**src/rtl/apb_reg_read_ctrl.sv**
```systemverilog
// apb_reg_read_ctrl: APB slave read-back controller for the
// interrupt controller register bank.
//
// Decodes PADDR against ADDR_BASE/NUM_REGS in the setup cycle,
// inserts WAIT_STATES access cycles, then returns registered
// PRDATA/PREADY/PSLVERR for one cycle.
//
// Ports:
//   PCLK, PRESETn            clock, async active-low reset
//   PSEL, PENABLE, PWRITE    APB control
//   PADDR                    byte address
//   reg_data                 flattened register values
//   PRDATA, PREADY, PSLVERR  registered APB response
//   rd_strobe, rd_index      pulse + index on a completed mapped read
module apb_reg_read_ctrl #(
  parameter int ADDR_WIDTH = 32,
  parameter int DATA_WIDTH = 32,
  parameter int NUM_REGS = 20,
  parameter logic [ADDR_WIDTH-1:0] ADDR_BASE = 32'h0009_0000,
  parameter int WAIT_STATES = 0,
  localparam int IDX_W =
    (NUM_REGS > 1) ? $clog2(NUM_REGS) : 1
) (
  input  logic                           PCLK,
  input  logic                           PRESETn,
  input  logic                           PSEL,
  input  logic                           PENABLE,
  input  logic                           PWRITE,
  input  logic [ADDR_WIDTH-1:0]          PADDR,
  input  logic [NUM_REGS*DATA_WIDTH-1:0] reg_data,
  output logic [DATA_WIDTH-1:0]          PRDATA,
  output logic                           PREADY,
  output logic                           PSLVERR,
  output logic                           rd_strobe,
  output logic [IDX_W-1:0]               rd_index
);

  localparam int AW = ADDR_WIDTH;
  localparam int DW = DATA_WIDTH;
  localparam int NSLOT = 1 << IDX_W;
  localparam logic [AW-3:0] NREGS_A = (AW-2)'(NUM_REGS);
  localparam logic [3:0] WS_L = 4'(WAIT_STATES);
  localparam bit ZERO_WAIT = (WAIT_STATES == 0);

  typedef enum logic [1:0] {
    S_IDLE,
    S_WAIT,
    S_RESP
  } state_e;

  state_e state_q, state_d;

  logic [3:0]       cnt_q, cnt_d;
  logic [IDX_W-1:0] idx_q, idx_d;
  logic             map_q, map_d;
  logic             wr_q, wr_d;

  logic [DW-1:0]    prdata_q, prdata_d;
  logic             pready_q, pready_d;
  logic             pslverr_q, pslverr_d;
  logic             strobe_q, strobe_d;
  logic [IDX_W-1:0] rdidx_q, rdidx_d;

  // Register slots padded to a power of two so an index that
  // decodes past NUM_REGS still selects a defined (zero) value.
  logic [DW-1:0] regs [NSLOT];

  for (genvar g = 0; g < NSLOT; g++) begin : g_slot
    if (g < NUM_REGS) begin : g_map
      assign regs[g] = reg_data[g*DW +: DW];
    end else begin : g_pad
      assign regs[g] = '0;
    end
  end

  logic [AW-1:0]    offset;
  logic [AW-3:0]    word;
  logic             dec_map;
  logic [IDX_W-1:0] dec_idx;
  logic             setup;

  assign offset  = PADDR - ADDR_BASE;
  assign word    = offset[AW-1:2];
  assign dec_map = (PADDR >= ADDR_BASE) &&
                   (offset[1:0] == 2'b00) &&
                   (word < NREGS_A);
  assign dec_idx = word[IDX_W-1:0];
  assign setup   = PSEL && !PENABLE;

  // Response source: with zero wait states the response is
  // formed straight from the live decode, otherwise from the
  // request captured in the setup cycle.
  logic             go_resp;
  logic [IDX_W-1:0] rsp_idx;
  logic             rsp_map;
  logic             rsp_wr;

  always_comb begin
    state_d = state_q;
    cnt_d   = cnt_q;
    idx_d   = idx_q;
    map_d   = map_q;
    wr_d    = wr_q;
    go_resp = 1'b0;
    rsp_idx = idx_q;
    rsp_map = map_q;
    rsp_wr  = wr_q;

    unique case (state_q)
      S_IDLE: begin
        if (setup) begin
          idx_d = dec_idx;
          map_d = dec_map;
          wr_d  = PWRITE;
          cnt_d = WS_L;
          if (ZERO_WAIT) begin
            state_d = S_RESP;
            go_resp = 1'b1;
            rsp_idx = dec_idx;
            rsp_map = dec_map;
            rsp_wr  = PWRITE;
          end else begin
            state_d = S_WAIT;
          end
        end
      end
      S_WAIT: begin
        if (!PSEL) begin
          // master dropped the transfer: abort silently
          state_d = S_IDLE;
          cnt_d   = '0;
        end else begin
          cnt_d = cnt_q - 4'd1;
          if (cnt_q == 4'd1) begin
            state_d = S_RESP;
            go_resp = 1'b1;
          end
        end
      end
      S_RESP: begin
        state_d = S_IDLE;
      end
      default: begin
        state_d = S_IDLE;
        cnt_d   = '0;
      end
    endcase
  end

  always_comb begin
    prdata_d  = '0;
    pready_d  = 1'b0;
    pslverr_d = 1'b0;
    strobe_d  = 1'b0;
    rdidx_d   = rdidx_q;
    if (go_resp) begin
      pready_d  = 1'b1;
      pslverr_d = !rsp_map;
      if (rsp_map && !rsp_wr) begin
        prdata_d = regs[rsp_idx];
        strobe_d = 1'b1;
        rdidx_d  = rsp_idx;
      end
    end
  end

  always_ff @(posedge PCLK or negedge PRESETn) begin
    if (!PRESETn) begin
      state_q   <= S_IDLE;
      cnt_q     <= '0;
      idx_q     <= '0;
      map_q     <= 1'b0;
      wr_q      <= 1'b0;
      prdata_q  <= '0;
      pready_q  <= 1'b0;
      pslverr_q <= 1'b0;
      strobe_q  <= 1'b0;
      rdidx_q   <= '0;
    end else begin
      state_q   <= state_d;
      cnt_q     <= cnt_d;
      idx_q     <= idx_d;
      map_q     <= map_d;
      wr_q      <= wr_d;
      prdata_q  <= prdata_d;
      pready_q  <= pready_d;
      pslverr_q <= pslverr_d;
      strobe_q  <= strobe_d;
      rdidx_q   <= rdidx_d;
    end
  end

  assign PRDATA    = prdata_q;
  assign PREADY    = pready_q;
  assign PSLVERR   = pslverr_q;
  assign rd_strobe = strobe_q;
  assign rd_index  = rdidx_q;

endmodule
```
**config.mk**
```make
export PLATFORM = asap7
export DESIGN_NAME = apb_reg_read_ctrl
export DESIGN_NICKNAME = d
export VERILOG_FILES = /design/src/rtl/apb_reg_read_ctrl.sv
export SDC_FILE = /design/constraint.sdc
export NUM_CORES = 1
export LEC_CHECK = 0
export BUFFER_PORTS_ARGS = -buffer_cell BUFx2_ASAP7_75t_R
export CORE_AREA = 1 1 23.5 23.7
export CORNER = TC
export CTS_CLUSTER_DIAMETER = 40
export DETAILED_ROUTE_END_ITERATION = 7
export DIE_AREA = 0 0 24.5 24.7
export SKIP_LAST_GASP = 1
export SYNTH_ARGS = -nofsm -noshare
export SYNTH_HDL_FRONTEND = slang
export SYNTH_SLANG_ARGS = --single-unit
```
**constraint.sdc**
```tcl
# times in ps, capacitances in fF
create_clock -name PCLK -period 350 [get_ports PCLK]
set_clock_uncertainty 20 [all_clocks]
set_input_delay 35 -clock PCLK [delete_from_list [all_inputs] [get_ports PCLK]]
set_output_delay 35 -clock PCLK [all_outputs]
set_load 3 [all_outputs]
```
[Word level (Yosys, flattened, before mapping)]
Index checks and enable logic that the tools add are counted.
Word-level totals
  flip-flop bits (word level): 53
  input bits: 677
Cells by class
  magnitude comparators: 3
  add/subtract/negate cells: 2
  equal/unequal tests: 5
  mux-type cells: 26
  reduce and logical (&&, ||, !) cells: 12
  bitwise gates (word level): 2
Operators with widths (count)
  $bmux W32 S5: 1
  $mux W32: 4
  $ge A32 B20 Y1 const B: 1
  $sub A32 B20 Y32 const B: 1
  $lt A30 B5 Y1 const B: 1
  $pmux W4 S3: 1
  $mux W1: 11
  $mux W5: 2
  $mux W4: 2
  $ge A6 B6 Y1 const B: 1
  $mux W2: 3
  $not A5 Y6: 1
  $reduce_and A2 Y1: 3
  $eq A4 B1 Y1 const B: 1
  $logic_and A1 B1 Y1: 4
  $logic_not A2 Y1: 2
  $pmux W2 S2: 1
  $sub A4 B1 Y4 const B: 1
  $logic_not A1 Y1: 3
  $ne A3 B3 Y1 const B: 1
  $eq A2 B1 Y1 const B: 1
  $eq A2 B2 Y1 const B: 1
  $ne A2 B2 Y1 const B: 1
  $pmux W1 S2: 1
  $not A1 Y1: 1

[Logic depth before layout (Yosys ltp)]
  depth in word-level cells: 10
  depth in mapped cells: 9
  depth with buffers taken out: 8

[Least setup slack after synthesis]
No wires, ideal clock.
  path type: reg-to-reg
  start: register state_q[1]
  end: register prdata_q[0], in the netlist PRDATA[0]
  clock period less this slack: 347.9 ps
  required time: 310.6 ps
  cell stages (with the launch flop): 10
  setup time: 19.4 ps
  data arrival time: 308.5 ps
  path slack: 2.1 ps
  path buffers: 2
  path through: DFFASRHQNx1 -> NAND2x2 -> OR3x1 -> AND2x4 -> INVx2 -> BUFx2 -> BUFx2 -> AOI211x1 -> OAI21x1 -> AO222x2
Between the ends
  cells in the longest elaborated chain, start to end: 8
Ends and longest elaborated chain
  start, declared: RTL line 51  | state_e state_q, state_d;
  start signal, assigned: RTL line 180  | state_q <= state_d;
  $logic_not A2 Y1: RTL line 109  | unique case (state_q)
  $mux W5
  $not A5 Y6 (implied by the code): RTL line 160  | prdata_d = regs[rsp_idx];
  $bmux W32 S5: RTL line 160
  $mux W32 (implied by the code) (2 in a row): RTL line 160
  $mux W32: RTL line 159  | if (rsp_map && !rsp_wr) begin
  $mux W32 (*): RTL line 156  | if (go_resp) begin
  via prdata_d[0]: RTL line 58  | logic [DW-1:0] prdata_q, prdata_d;
  end signal, assigned: RTL line 185  | prdata_q <= prdata_d;
  end, declared: RTL line 58
Mark *: on every way through the listed nets, which the timed path passes. The rest lies on a longest branch. The select of a mux whose other input is x is not followed.
A chain may end at the register's enable or synchronous reset.

[Final worst setup path]
  start: register state_q[1]
  end: register prdata_q[29], in the netlist PRDATA[29]
Same word-level chain as after synthesis.

==> metrics.md <==
| Metric | Value |
|---|---|
| Post-synth ARST share | 100% |
| Commonest cells in the netlist | AND3x1 (289), AO21x1 (224), BUFx2 (147) |
| Crit path cell chain | NAND2x2 > BUFx6f > OAI21x1 > AO22x2 > BUFx10 > OA33x2 > OA221x2 > AO222x2 |
| Slew margin rel. | 26.0% |
| Slew Limit Fails | 0 |
| Critical R2R Launch | state_q[1]$_DFFE_PN0P_ |
| Setup ws final | -28.7 ps |
| Fin nets | 2618 |
| Cell area after layout | 203 µm² |
| Crit Path Max Fanout | 32 |
| DR pass1 iterations | 4 |
| GRT Util Overall | 13.4% |
| Failing checks | negative hold slack, negative setup slack |
| Yosys warns | 1 |
| Fin util | 40.2% |
| Endpoints failing setup | 32 |
| DR vias | 17100 |
| Vias/cell | 8.11 |
| Post-Place Setup Slack | -21.6 ps |
| Area after DPL | 196 µm² |
| Crit Path Class | reg -> reg |
| RSZ-0062 raised after global routing | yes |
| 1st-iter DRT viols | 343 |
| First-pass GRT wire length | 9.81 mm |
| Drc violations | 0 |
| Row count | 83 |
| Sequential area share after synthesis | 12.9% |
| I/O pin count | 717 |
| Routed WL | 7.20 mm |
| Most common flop cell mapped by yosys | DFFASRHQNx1 |
| Area Overhead vs Synth | 50.2% |
| R2R Path End | PRDATA[29]$_DFF_PN0_ |
| Hold Crit Class | in -> async |
| Die ar. | 605 µm² |
| Syn Inst Count | 1199 |
| Power per Cell Area | 5700 nW/µm² |
| Peak Freq | 2.64 GHz |
| Fraction of layout cells with a size suffix above 1 | 55.9% |
| WL per Instance | 3.41 µm |
| Post-synth cell types | 34 |
| Crit path max-delay cell type | DFFASRHQNx1 |
| Largest net degree at the start of global routing | 51 |
| Status | finished, violations left |
| Req. time, crit path | 377 ps |
| Port bufs | 716 |
| Max-cap violations | 0 |
| # diodes | 0 |
| R2R cell count | 8 |
| Final period util | 108% |
| Synth area leader | AND3x1 |
| Clk root buf | BUFx8 |
| Total CTS buffers | 5 |
| Post-synth top area share | 18.7% |
| Static leakage | 178 nW |
| GPL Wtd Cong | 0.646 |
| Most numerous cell in the Yosys netlist | AND3x1 |
| Reg2Reg Setup Slack | -29 ps |
| Clk Latency, worst-skew pair | 52 ps |
| Syn Area/Cell | 0.112 µm² |
| Netlist Area Pre-Place | 135 µm² |
| Type of origin of the critical path | flop |
| Slew @ Worst Pin | 237 ps |
| DP HPWL | 5.97 mm |
| Vias in the first global route | 15600 |
| Hold Fails Final Rpt | 6 |
| Die H | 24.7 µm |
| Core Region | 503 µm² |
| Critical Path AT | 406 ps |
| Synthesis-stage register bit count | 46 |
| Clock Path Buffers | 2 |
| CP max stage delay | 73 ps |
| Clock transition at the registers of the reported paths | 22 ps |
| Hold slack final | -4.82 ps |
| Remaining global-route overflow | 0 |
| Ranking of synthesized cells by area | AND3x1 (19%), AO21x1 (15%), DFFASRHQNx1 (13%), AOI211x1 (8.3%), BUFx2 (7.9%) |
| Max H-tree Level | 2 |
| VDD IR-drop max | 0.00200 V |
| Die width | 24.5 µm |
| Setup crit end kind | flop |
| Post-DRT Antenna Nets | 0 |
| Clk sinks | 46 |
| TritonCTS clock tree | done |
| Starting Density | 26.8% |
| Tmin final | 379 ps |
-- stage by stage --
stage	hold WS, ps	power, mW	TNS, ps	cells
2_1_floorplan	-6.16	0.702	0	1244
3_3_place_gp	52.7	0.982	-473	2087
3_5_place_dp	52.2	0.985	-541	2087
4_1_cts	3.96	1.14	-482	2102
5_1_grt	1.92	1.20	-949	2108
6_report	-4.82	1.16	-693	2108
-- worst max-delay path, delay by kind of cell (launching register included) --
kind	cells	cell delay (ps)
AO/OA/AOI/OAI	5	176
buffers and inverters	2	51
flip-flops	1	73
AND/OR/NAND/NOR	1	31
-- where the power goes --
| group | internal, mW | total [mW] | switching [mW] | leakage [nW] |
|---|---|---|---|---|
| Clock | 0.0558 | 0.127 | 0.0707 | 1.65 |
| Combinational | 0.489 | 0.928 | 0.439 | 169 |
| Sequential | 0.0983 | 0.100 | 0.00219 | 6.99 |
| Total | 0.643 | 1.16 | 0.512 | 178 |
-- cell usage in the layout, fill, tap and decap left out, types with 3 or more instances in the layout --
cell type and instances:
AND2x2 7, AND2x4 3, AND3x1 289, AND4x1 3
AO21x1 223, AO221x1 7, AO222x2 31, AO22x1 32
AOI211x1 64, BUFx12f 25, BUFx2 717, BUFx3 57
BUFx4 3, BUFx6f 45, BUFx8 6, DFFASRHQNx1 46
INVx1 49, INVx2 3, NAND2x1 4, NAND2x2 3
NOR2x1 14, OA211x2 32, OA21x2 70, OA221x2 31
OA33x2 32, OAI21x1 36, OR3x1 35, OR4x1 5
TIEHIx1 46
-- worst max path at each step --
stage / startpoint / cells after the start / end
2_1_floorplan: state_q[1]$_DFFE_PN0P_ / 9 / PRDATA[0]$_DFF_PN0_
3_3_place_gp: state_q[1]$_DFFE_PN0P_ / 8 / PRDATA[29]$_DFF_PN0_
3_5_place_dp: state_q[1]$_DFFE_PN0P_ / 8 / PRDATA[15]$_DFF_PN0_
4_1_cts: state_q[1]$_DFFE_PN0P_ / 8 / PRDATA[31]$_DFF_PN0_
5_1_grt: state_q[1]$_DFFE_PN0P_ / 8 / PRDATA[29]$_DFF_PN0_
6_report: state_q[1]$_DFFE_PN0P_ / 8 / PRDATA[29]$_DFF_PN0_
-- area by class of cell --
| cell class | instances | area [µm²] |
|---|---|---|
| Clock buffer | 5 | 0.875 |
| Clock inverter | 3 | 0.569 |
| Fill cell | 2673 | 301 |
| Inverter | 54 | 2.57 |
| Multi-Input combinational cell | 936 | 103 |
| Sequential cell | 46 | 17.4 |
| Tap cell | 166 | 4.84 |
| Tie cell | 46 | 2.01 |
| Timing Repair Buffer | 852 | 71.7 |
-- state kept, by name, indices dropped and copies added (netlist names) --
name,cells
PREADY,1
PSLVERR,1
PRDATA,32
rd_strobe,1
idx_q,5
state_q,1
rd_index,5
-- per-layer routing --
layer | track usage (%) | vias to the layer above | wire length (µm)
M1 | - | 6133 | -
M2 | 29.8 | 8720 | 2510
M3 | 23.1 | 1812 | 2880
M4 | 7.98 | 432 | 1270
M5 | 5.91 | 2 | 535
M6 | 0 | 0 | 1
M7 | 0 | - | 0
-- what timing repair did --
| action | 4_1_cts | 5_1_grt |
|---|---|---|
| cloned | 4 | 5 |
| pin swaps | 17 | 23 |
| gates resized for setup | 43 | 17 |
| hold buffers | 0 | 0 |
| setup buffers | 3 | 1 |
| setup endpoints to repair | 32 | 32 |
-- cells by family after synthesis --
family          after synthesis  share of synthesized area (%)
compound gates              564                           51.3
buf+inv                     216                           11.2
flops                        46                           12.9
other cells                   1                         0.0324
simple gates                372                           24.5
Note: power is estimated with default switching activity, not from simulation.
